`src/rtl/pe_pkg.sv`:
```
// Shared PE definitions: mode encodings driven onto the PE mode input and the
// sequencer state type, used by both the PE array and its sequencer.
package pe_pkg;

    typedef enum logic [1:0] {
        MODE_DENDEN = 2'b00,
        MODE_SPADEN = 2'b01,
        MODE_SHIFT  = 2'b10,
        MODE_WAIT   = 2'b11
    } pe_mode_t;

    typedef enum logic [2:0] {
        ST_IDLE,
        ST_CLEAR,
        ST_COMPUTE,
        ST_DRAIN,
        ST_DONE
    } seq_state_t;

    function automatic int maxInt(input int a, input int b);
        return (a > b) ? a : b;
    endfunction

endpackage

```
`src/rtl/pe_seq_ctrl.sv`:
```
// Job sequencer for a PE column: CLEAR, k_len MAC cycles, ROWS SHIFT cycles, DONE.
// Optional stall-cycle counter output when PE_SEQ_CTRL_PERF_EN is defined.
module pe_seq_ctrl
    import pe_pkg::*;
#(
    parameter int ROWS = 4,
    parameter int KW   = 16
) (
    input  logic          clock,
    input  logic          reset,
    input  logic          start,
    input  logic [KW-1:0] k_len,
    input  logic          sparse,
    input  logic          stall,
    output logic          busy,
    output logic          pe_en,
    output logic [1:0]    pe_mode,
    output logic          pe_mode_nzet,
    output logic          feed_rd,
    output logic          drain_vld,
    output logic          done
`ifdef PE_SEQ_CTRL_PERF_EN
    ,
    output logic [31:0]   perf_stall_cnt
`endif
);

    localparam int CW = maxInt(KW, $clog2(ROWS + 1));

    seq_state_t    r_state;
    logic [CW-1:0] r_count;
    logic [KW-1:0] r_kLen;
    logic          r_sparse;
    logic          w_lastStep;

    assign w_lastStep = (r_count == CW'(1));

    // The counter holds the remaining MAC or SHIFT steps of the current phase.
    always_ff @(posedge clock or posedge reset) begin
        if (reset) begin
            r_state  <= ST_IDLE;
            r_count  <= '0;
            r_kLen   <= '0;
            r_sparse <= 1'b0;
        end else begin
            case (r_state)
                ST_IDLE: begin
                    if (start) begin
                        r_kLen   <= k_len;
                        r_sparse <= sparse;
                        r_state  <= ST_CLEAR;
                    end
                end
                ST_CLEAR: begin
                    if (r_kLen == '0) begin
                        r_count <= CW'(ROWS);
                        r_state <= ST_DRAIN;
                    end else begin
                        r_count <= CW'(r_kLen);
                        r_state <= ST_COMPUTE;
                    end
                end
                ST_COMPUTE: begin
                    if (!stall) begin
                        if (w_lastStep) begin
                            r_count <= CW'(ROWS);
                            r_state <= ST_DRAIN;
                        end else begin
                            r_count <= r_count - CW'(1);
                        end
                    end
                end
                ST_DRAIN: begin
                    if (!stall) begin
                        if (w_lastStep) begin
                            r_count <= '0;
                            r_state <= ST_DONE;
                        end else begin
                            r_count <= r_count - CW'(1);
                        end
                    end
                end
                ST_DONE: begin
                    r_state <= ST_IDLE;
                end
                default: begin
                    r_state <= ST_IDLE;
                end
            endcase
        end
    end

    // A stalled COMPUTE/DRAIN keeps the PE enabled but parks it in WAIT.
    always_comb begin
        busy         = (r_state != ST_IDLE);
        pe_en        = 1'b0;
        pe_mode      = MODE_WAIT;
        pe_mode_nzet = 1'b0;
        feed_rd      = 1'b0;
        drain_vld    = 1'b0;
        done         = 1'b0;
        case (r_state)
            ST_COMPUTE: begin
                pe_en = 1'b1;
                if (!stall) begin
                    pe_mode      = r_sparse ? MODE_SPADEN : MODE_DENDEN;
                    pe_mode_nzet = r_sparse;
                    feed_rd      = 1'b1;
                end
            end
            ST_DRAIN: begin
                pe_en = 1'b1;
                if (!stall) begin
                    pe_mode   = MODE_SHIFT;
                    drain_vld = 1'b1;
                end
            end
            ST_DONE: begin
                done = 1'b1;
            end
            default: begin
            end
        endcase
    end

`ifdef PE_SEQ_CTRL_PERF_EN
    logic [31:0] r_perfCnt;

    always_ff @(posedge clock or posedge reset) begin
        if (reset) begin
            r_perfCnt <= '0;
        end else if (r_state == ST_IDLE && start) begin
            r_perfCnt <= '0;
        end else if (busy && stall && r_perfCnt != '1) begin
            r_perfCnt <= r_perfCnt + 32'd1;
        end
    end

    assign perf_stall_cnt = r_perfCnt;
`endif

endmodule

```
`config.mk`:
```
export PLATFORM = asap7
export DESIGN_NAME = pe_seq_ctrl
export DESIGN_NICKNAME = d
export VERILOG_FILES = /design/src/rtl/pe_pkg.sv /design/src/rtl/pe_seq_ctrl.sv
export SDC_FILE = /design/constraint.sdc
export NUM_CORES = 1
export LEC_CHECK = 0
export CORE_ASPECT_RATIO = 0.7
export CORE_MARGIN = 1.2
export CORE_UTILIZATION = 48
export CORNER = TC
export CTS_CLUSTER_SIZE = 20
export DETAILED_ROUTE_END_ITERATION = 12
export DONT_BUFFER_PORTS = 1
export PLACE_DENSITY = 0.68
export SETUP_SLACK_MARGIN = 2.0
export SYNTH_ARGS = -nofsm -noshare
export SYNTH_HDL_FRONTEND = slang
export SYNTH_SLANG_ARGS = --single-unit
```
`constraint.sdc`:
```
# times in ps, capacitances in fF
create_clock -name clock -period 290 [get_ports clock]
set_input_delay 14.5 -clock clock [delete_from_list [all_inputs] [get_ports clock]]
set_output_delay 14.5 -clock clock [all_outputs]
set_load 10 [all_outputs]
```
==> results.yml, run 1 <==
global_routing:
  grt_util_all_layers: 0.0830
  grt_first_pass_wirelength_um: 1190
  maximum_number_of_pins_on_one_net_before_global_route_repair: 37
  gr-total-overflow: 0
  first_global_vias: 2323
drt:
  route.m4.wl_um: 106
  wirelength_um: 736
  antenna_violating_nets_post_route: 0
  m3_length_um: 326
  m2_routed_wirelength_after_detailed_routing_um: 283
  vias: 2569
  vias_per_cell: 6.85
  drt_pass1_iterations: 4
  post_detailed_route_wirelength_per_cell_um: 1.96
  drt_first_iter_violations: 56
  remaining_drc_errors: 0
clock_network:
  maximum_count_of_clock_buffers_along_a_single_path: 2
  htreeDepth: 2
  clkLatencyLatePin_ps: 55
  tritoncts_clock_tree: "done"
  numCtsBuffers: 5
  clock-sinks: 36
  cts.clk_slew.worst_paths_ps: 36
  clock_root_buffer: "BUFx2"
timing:
  worst_slew_margin_rel: 0.635
  timing_worst_slew_pin_value_ps: 117
  report.final.hold_viol_count: 0
  timing.clock.skew_ps: 5.98
  setup_viol_count_final: 0
  fin_crit_sh: 0.997
  final-max-slew-violation-count: 0
  rsz_0062_raised_after_global_routing: "true"
  worst_hold_slack_ps: 1.64
  maxClockFrequency_mhz: 3460
  timing.final.crit_period_ps: 289
critical_path:
  endpoint_kind: "primary output"
  crit_path_start_kind: "register"
  crit_chain: "INVx2 -> NAND2x2 -> INVx5 -> AND3x4 -> INVx6 -> NOR2x2 -> OR2x6"
  cp_slowest_stage_delay_ps: 71
  launching_point_of_the_worst_reg2reg_path: "r_count[9]"
  worst_path_max_delay_cell: "DFFASRHQNx1"
  cp.required_ps: 276
  depth_of_the_worst_register_to_register_path: 5
  crit_fanout: 7
  critical_path_data_arrival_time_ps: 275
  reg2reg_to: "r_count[5]"
  slack_of_the_worst_reg_to_reg_path_ps: 8
  setup.worst_path.class: "register to primary output"
min_path:
  holdCritPathClass: "input port to register"
  min_from: "stall"
  worstHoldEndpoint: "r_state[1]"
  whs_path_depth: 3
power:
  static-leakage-power_uw: 0.0307
  pwr-share-clk: 0.130
  power.switching_uw: 252
  p_int_uw: 439
  peakVddDrop_mv: 4.79
  combPwrFrac: 0.472
  sw_frac_of_total: 0.365
  power_frac_seq: 0.398
  power.density_mw_per_mm2: 17200
synthesis:
  synth.area.top_cells: "DFFASRHQNx1, OA21x2, AO21x1"
  synthArstFlopShare: 1.00
  synthesis.area_um2: 31.1
  yosysUniqueCellTypes: 36
  synth_top_area_cell: "DFFASRHQNx1"
  synth_flop_cell: "DFFASRHQNx1"
  synth.top_cell.area_share: 0.439
  netlist_instances: 217
  synth.ff_latch_count: 36
  synth.avg_cell_area_um2: 0.143
  synthesis.yosys.warnings: 1
  ys_seq_area_frac: 0.439
floorplanning:
  die_w_um: 12.0
  die_h_um: 9.13
  number_of_rows_created_at_floorplan: 24
  die_area_um2: 110
  core-area_um2: 61.9
  initial_core_util: 0.501
  pin_count: 29
finish:
  syn_to_final_growth_pct: 29.0
  fill_cells: 307
  antenna_cells: 0
  final_core_utilization: 0.647
  final_net_count: 347
  post_route_cells_drive_above_1_share: 0.459
placement:
  portBuffers: 0
  routability_cong: 0.552
  post-dp-hpwl_um: 473
status:
  status: "completed"
flow_run:
  drv_cap: 0
## flip-flops by register name (all words and copies together), names as in the netlist
register,flops
r_count,16
r_kLen,16
r_sparse,1
r_state,3
## cells by family after synthesis
kind of cell | Yosys count | synth area share
other | 1 | 0.00141
DFF | 36 | 0.439
AOI/OAI and AO/OA | 83 | 0.302
xor gates and xnor gates | 1 | 0.00516
buffers and inverters | 44 | 0.0878
and+or+nand+nor | 52 | 0.164
## per-stage QoR
stage	setup WS, ps	total power, uW	instance area, um^2	setup TNS (ps)	cells
after global placement	18.3	555	34.7	0	305
after global routing	-6.14	714	40.1	-12.0	375
final	0.952	690	40.1	0	375
after floorplan	2.35	509	33.0	0	252
after CTS	3.33	677	39.7	0	372
after detailed placement	15.9	558	34.7	0	305
## layout make-up
cell class / count / area (um^2) / share of cell area
well taps: 48 / 1.40 / 0.0349
inverters: 30 / 1.47 / 0.0368
flip-flops and latches: 36 / 13.6 / 0.341
clock inverters: 1 / 0.0729 / 0.00182
tie cells: 36 / 1.57 / 0.0393
clock buffers: 7 / 0.642 / 0.0160
multi-input cells: 136 / 14.9 / 0.373
repair buffers: 81 / 6.31 / 0.158
## power groups by stage
stage	sequential [uW]	combinational, uW	clock, uW
after floorplan	279	230	0
after global placement	280	275	0
after detailed placement	280	277	0
after CTS	275	314	88.4
after global routing	280	341	93.6
final	275	326	89.6
## how the worst max path moves through the flow
stage / from / end / slack, ps / depth (start not counted)
after floorplan: r_state[1] / pe_mode[0] / 2 / 7
after global placement: r_count[12] / r_count[5] / 18 / 5
after detailed placement: r_count[9] / r_count[5] / 16 / 5
after CTS: r_state[1] / pe_mode_nzet / 3 / 7
after global routing: r_state[1] / pe_mode[0] / -6 / 7
final: r_state[1] / pe_mode[0] / 1 / 7
## synth_stat cells (2+ instances only)
cell and number:
AND2x2 10, OAI21x1 5, AO32x1 8, BUFx6f 4, OAI22x1 6, AND4x2 2, DFFASRHQNx1 36, AO22x2 7
NAND2x1 15, INVx2 2, INVx1 28, BUFx3 2, AO22x1 2, AND4x1 8, BUFx2 7, AND5x1 2
AOI22x1 3, OA211x2 2, OA21x2 24, AO21x1 21, NOR2x1 3, AND3x1 6
## routing by layer
layer,up-vias,track usage,share of wire
M1,948,-,-
M2,1362,0.206,0.38
M3,236,0.148,0.44
M4,23,0.0295,0.14
M5,0,0.0234,0.024
M6,0,0,0
M7,-,0,0
## worst max-delay path: cells and delay by family (launching register included)
| kind | cells | cell delay (ps) |
|---|---|---|
| buf+inv | 3 | 47 |
| flops | 1 | 71 |
| simple gates | 4 | 98 |
## timing repair
action / 4_1_cts / 5_1_grt
endpoints found under the setup margin: 4 / 4
endpoints found under the hold margin: 55 / 4
setup buffers: 3 / 2
pin swaps: 1 / 0
resized for setup: 1 / 3
hold buffers: 56 / 1
## layout by cell type (no fill, tap or decap), types with 2 or more instances in the layout
master / Yosys / layout
OAI22x1: 6 / 6
INVx2: 2 / 2
DFFASRHQNx1: 36 / 36
AO22x1: 2 / 2
BUFx3: 2 / 22
AOI22x1: 3 / 3
AND3x1: 6 / 6
AO21x1: 21 / 21
BUFx4f: 1 / 2
AND4x2: 2 / 2
AO22x2: 7 / 7
AO32x1: 8 / 8
NOR2x2: 1 / 2
NOR2x1: 3 / 2
INVx1: 28 / 26
BUFx2: 7 / 63
AND5x1: 2 / 2
OA211x2: 2 / 2
AND2x2: 10 / 10
TIEHIx1: 1 / 36
AND4x1: 8 / 8
OAI21x1: 5 / 5
NAND2x1: 15 / 14
OA21x2: 24 / 24
No activity file was read; power rests on OpenSTA's default activity.
==> run 2: changes to the inputs <==
==> constraint.sdc (replaced) <==
# times in ps, capacitances in fF
create_clock -name clock -period 290 [get_ports clock]
set_input_delay 58 -clock clock [delete_from_list [all_inputs] [get_ports clock]]
set_output_delay 58 -clock clock [all_outputs]
set_load 10 [all_outputs]
==> run 2 against run 1 <==
  * The run now ends with negative setup slack unresolved
  * Via count shrank 12%
  * Clock power shrank 2.9%
  * Worst setup slack lost 20 ps
  * Fmax shrank 6.4%
  * Largest power group unchanged
  * Combinational power shrank 8.9%
  * Clock skew shrank 0.25 ps
  * Cell count shrank 11%
  * Sequential cell count is the same
  * Die area is the same
  * Largest cell class unchanged
==> results.yml, run 2 (synthesis gave the netlist of run 1 again) <==
status:
  status: "complete, but fails checks"
  violations: "negative setup slack"
timing:
  timing.final.crit_period_ps: 309
  final-max-slew-violation-count: 0
  timing.clock.skew_ps: 5.73
  timing_worst_slew_pin_value_ps: 109
  worst_slew_margin_rel: 0.660
  report.final.hold_viol_count: 0
  setup_viol_count_final: 4
  fin_setup_tns_ps: -55.5
  rsz_0062_raised_after_global_routing: "true"
  maxClockFrequency_mhz: 3240
  fin_crit_sh: 1.06
  final.setup.worst_slack_ps: -18.8
  worst_hold_slack_ps: 4.78
drt:
  vias: 2262
  vias_per_cell: 6.77
  antenna_violating_nets_post_route: 0
  drt_first_iter_violations: 72
  remaining_drc_errors: 0
  post_detailed_route_wirelength_per_cell_um: 1.88
  drt_pass1_iterations: 4
  m3_length_um: 274
  wirelength_um: 627
  m2_routed_wirelength_after_detailed_routing_um: 258
  route.m4.wl_um: 79
critical_path:
  launching_point_of_the_worst_reg2reg_path: "r_count[12]"
  worstPathBufferInverterCount: 2
  reg2reg_to: "r_state[0]"
  crit_chain: "NAND2x2 -> INVx5 -> AND3x4 -> INVx6 -> NOR2x2 -> OR2x6"
  endpoint_kind: "primary output"
  setup.worst_path.class: "register to primary output"
  crit_path_leading_delay_family: "simple AND/OR/NAND/NOR gates"
  worst_setup_path_startpoint: "r_state[2]"
  critical_path_data_arrival_time_ps: 251
  timing.critical_path.to: "pe_mode[0]"
  crit_path_start_kind: "register"
  worst_path_max_delay_cell: "DFFASRHQNx1"
  cp_slowest_stage_delay_ps: 77
  depth_of_the_worst_register_to_register_path: 5
  crit_fanout: 2
  slack_of_the_worst_reg_to_reg_path_ps: 13
  cp.required_ps: 232
  crit_cells: 6
floorplanning:
  die_w_um: 12.0
  die_h_um: 9.13
  number_of_rows_created_at_floorplan: 24
  die_area_um2: 110
  core-area_um2: 61.9
  pin_count: 29
  initial_core_util: 0.501
clock_network:
  maximum_count_of_clock_buffers_along_a_single_path: 2
  clkLatencyLatePin_ps: 54
  cts.clk_slew.worst_paths_ps: 34
  numCtsBuffers: 5
  tritoncts_clock_tree: "done"
  clock-sinks: 36
  htreeDepth: 2
  clock_root_buffer: "BUFx2"
finish:
  layout.cells.most_common_list: "DFFASRHQNx1, TIEHIx1, INVx1"
  final_net_count: 306
  registers_with_the_most_flip_flops: "r_count: 16 flops, r_kLen: 16 flops, r_state: 3 flops"
  multi_input_area_um2: 15.0
  post_route_cells_drive_above_1_share: 0.392
  syn_to_final_growth_pct: 21.0
  fill_cells: 332
  antenna_cells: 0
  layout.area.seq_um2: 13.6
global_routing:
  maximum_number_of_pins_on_one_net_before_global_route_repair: 37
  first_global_vias: 2046
  grt_first_pass_wirelength_um: 1030
  grt_util_all_layers: 0.0721
  gr-total-overflow: 0
min_path:
  holdCritPathClass: "input port to register"
power:
  power_frac_seq: 0.416
  peakVddDrop_mv: 3.59
  combPwrFrac: 0.452
  power.density_mw_per_mm2: 17500
  sw_frac_of_total: 0.359
  p_int_uw: 422
  pwr-share-clk: 0.132
  power.switching_uw: 237
  static-leakage-power_uw: 0.0295
placement:
  detailedPlace.worstSlack_ps: 13.8
  routability_cong: 0.553
  portBuffers: 0
  post-dp-hpwl_um: 460
flow_run:
  drv_cap: 0
## run 2: layout make-up
class | instances | area share
multi-input combinational | 136 | 0.400
sequential | 36 | 0.363
timing repair buffer | 40 | 0.0993
tie | 36 | 0.0419
inverter | 30 | 0.0392
tap | 48 | 0.0373
clock buffer | 7 | 0.0171
clock inverter | 1 | 0.00194
## run 2: power groups by stage
stage / logic (uW) / registers (uW) / clock network (uW)
CTS: 281 / 275 / 88.3
detailed placement: 279 / 280 / 0
global route: 314 / 279 / 91.9
floorplan: 230 / 279 / 0
finish: 297 / 274 / 87.0
global placement: 278 / 279 / 0
## run 2: timing repair
item,CTS,global route
setup endpoints to repair,6,9
hold endpoints to repair,0,10
setup buffers,2,6
pin swaps,2,2
hold buffers,0,10
resized for setup,7,5
## run 2: worst min path at each step
stage | from | endpoint | slack, ps | depth (start not counted)
after floorplan | r_count[7] | r_count[7] | 55 | 1
after global placement | r_count[7] | r_count[7] | 59 | 1
after detailed placement | r_count[7] | r_count[7] | 59 | 1
after CTS | k_len[5] | r_kLen[5] | 3 | 1
after global routing | k_len[12] | r_kLen[12] | 0.5 | 1
final | k_len[0] | r_kLen[0] | 5 | 1
## run 2: routing by layer
metal / track usage / vias to the layer above / share of wire
M1: - / 866 / -
M2: 0.182 / 1233 / 0.41
M3: 0.121 / 145 / 0.44
M4: 0.0317 / 18 / 0.13
M5: 0.0197 / 0 / 0.024
M6: 0 / 0 / 0
M7: 0 / - / 0
## run 2: metrics by stage
step	power (uW)	instances	utilization	cell area (um^2)
after floorplan	509	252	-	33.0
after global placement	557	308	0.565	35.0
after CTS	644	318	0.583	36.1
after global routing	685	334	0.607	37.6
final	658	334	0.607	37.6
after detailed placement	558	308	0.565	35.0
==> run 3: changes to the inputs <==
--- a/config.mk
+++ b/config.mk
@@ -5,7 +5,6 @@
 export SDC_FILE = /design/constraint.sdc
 export NUM_CORES = 1
 export LEC_CHECK = 0
-export CORE_ASPECT_RATIO = 0.7
 export CORE_MARGIN = 1.2
 export CORE_UTILIZATION = 48
 export CORNER = TC
==> run 3 against run 2 <==
  * The flow still finishes with violations (negative setup slack)
  * Non-clock buffer count increased by 4
  * Critical endpoint unchanged
  * Sequential power about the same
  * Utilization increased by 0.66 points
==> results.yml, run 3 (synthesis gave the netlist of run 1 again) <==
finish:
  layout.cells.most_common_list: "DFFASRHQNx1, TIEHIx1, BUFx3"
  multi_input_area_um2: 15.1
  antenna_cells: 0
  layout.area.seq_um2: 13.6
  registers_with_the_most_flip_flops: "r_count: 16 flops, r_kLen: 16 flops, r_state: 3 flops"
  fill_cells: 325
  layoutNonFillerInstCount: 348
  final_net_count: 310
  post_route_cells_drive_above_1_share: 0.400
  final_core_utilization: 0.613
  syn_to_final_growth_pct: 23.6
timing:
  setup_viol_count_final: 4
  fin_setup_tns_ps: -129
  rsz_0062_raised_after_global_routing: "true"
  worst_slew_margin_rel: 0.627
  maxClockFrequency_mhz: 3050
  timing.clock.skew_ps: 7.29
  final-max-slew-violation-count: 0
  timing.final.crit_period_ps: 328
  final.setup.worst_slack_ps: -38.2
  fin_crit_sh: 1.13
  report.final.hold_viol_count: 0
  timing_worst_slew_pin_value_ps: 119
critical_path:
  reg2reg_to: "r_count[5]"
  crit_fanout: 7
  cp.required_ps: 232
  critical_path_data_arrival_time_ps: 270
  setup.worst_path.class: "register to primary output"
  worst_setup_path_startpoint: "r_state[2]"
  depth_of_the_worst_register_to_register_path: 5
  crit_path_start_kind: "register"
  slack_of_the_worst_reg_to_reg_path_ps: 9
  launching_point_of_the_worst_reg2reg_path: "r_count[12]"
  endpoint_kind: "primary output"
drt:
  post_detailed_route_wirelength_per_cell_um: 1.82
  drt_first_iter_violations: 42
  route.m4.wl_um: 66
  remaining_drc_errors: 0
  vias_per_cell: 6.74
  antenna_violating_nets_post_route: 0
  drt_pass1_iterations: 2
  m3_length_um: 305
  wirelength_um: 634
  vias: 2347
  m2_routed_wirelength_after_detailed_routing_um: 244
placement:
  routability_cong: 0.558
  portBuffers: 0
  placedCellCount: 317
  post-dp-hpwl_um: 444
status:
  status: "complete, but fails checks"
  violations: "negative setup slack"
power:
  static-leakage-power_uw: 0.0306
  power.density_mw_per_mm2: 17300
  peakVddDrop_mv: 3.59
floorplanning:
  die_w_um: 10.4
  die_h_um: 10.4
  die_area_um2: 109
  number_of_rows_created_at_floorplan: 29
  initial_core_util: 0.496
  core-area_um2: 62.6
  pin_count: 29
global_routing:
  maximum_number_of_pins_on_one_net_before_global_route_repair: 37
  first_global_vias: 2033
  grt_first_pass_wirelength_um: 992
  gr-total-overflow: 0
  grt_util_all_layers: 0.0707
clock_network:
  maximum_count_of_clock_buffers_along_a_single_path: 2
  clock-sinks: 36
  htreeDepth: 2
  cts.clk_slew.worst_paths_ps: 35
  clkLatencyLatePin_ps: 55
  tritoncts_clock_tree: "done"
  numCtsBuffers: 5
  clock_root_buffer: "BUFx2"
min_path:
  worstHoldEndpoint: "r_kLen[2]"
  holdCritPathClass: "input port to register"
  whs_path_depth: 1
  min_from: "k_len[2]"
flow_run:
  drv_cap: 0
==> run 3: report_power, final <==
group / internal, uW / total, uW / switching [uW]
sequential: 226 / 277 / 51.3
combinational: 152 / 287 / 135
clock: 48.6 / 102 / 53.0
total: 427 / 666 / 239
==> run 3: through the flow <==
stage                     setup slack, ps  power, uW  area [um^2]  hold WS, ps
after global routing                -50.4        687         38.4      0.00789
after global placement               9.45        553         35.2         58.6
final                               -38.2        666         38.4         4.51
after detailed placement             8.41        555         35.2         58.7
after CTS                           -44.3        660         37.0        0.910
after floorplan                     -38.3        509         33.0         55.3
==> run 3: timing repair <==
action	4_1_cts	5_1_grt
cloned	0	0
pin swaps	1	3
hold buffers	0	12
gates resized for setup	11	2
hold endpoints to repair	0	12
endpoints found under the setup margin	6	11
setup buffers	6	6
==> run 3: worst max-delay path by stage <==
| stage | cells after the start | end |
|---|---|---|
| 6_report | 6 | pe_mode[0] |
| 5_1_grt | 7 | pe_mode[0] |
| 4_1_cts | 6 | pe_mode[0] |
| 3_5_place_dp | 7 | pe_mode[0] |
| 3_3_place_gp | 7 | pe_mode[0] |
| 2_1_floorplan | 7 | pe_mode[0] |
==> run 3: critical path, cell delays in order, from the launching register on <==
cell and delay (ps):
DFFASRHQNx1 76, NAND2x2 28, INVx5 22, AND3x4 34, INVx6 9, NOR2x2 9, OR2x6 35
==> run 3: layer usage <==
layer | part of all wire | global-route usage | vias up
M7 | 0 | 0 | -
M6 | 0 | 0 | 0
M5 | 0.025 | 0.0189 | 0
M4 | 0.10 | 0.0289 | 21
M3 | 0.48 | 0.134 | 153
M2 | 0.38 | 0.165 | 1299
M1 | - | - | 874
==> run 3: layout make-up <==
class	count	share of cell area
inverters	30	0.0388
repair buffers	44	0.103
clock inverters	1	0.00266
well taps	58	0.0441
multi-input cells	136	0.394
clock buffers	7	0.0201
flip-flops and latches	36	0.356
tie cells	36	0.0410
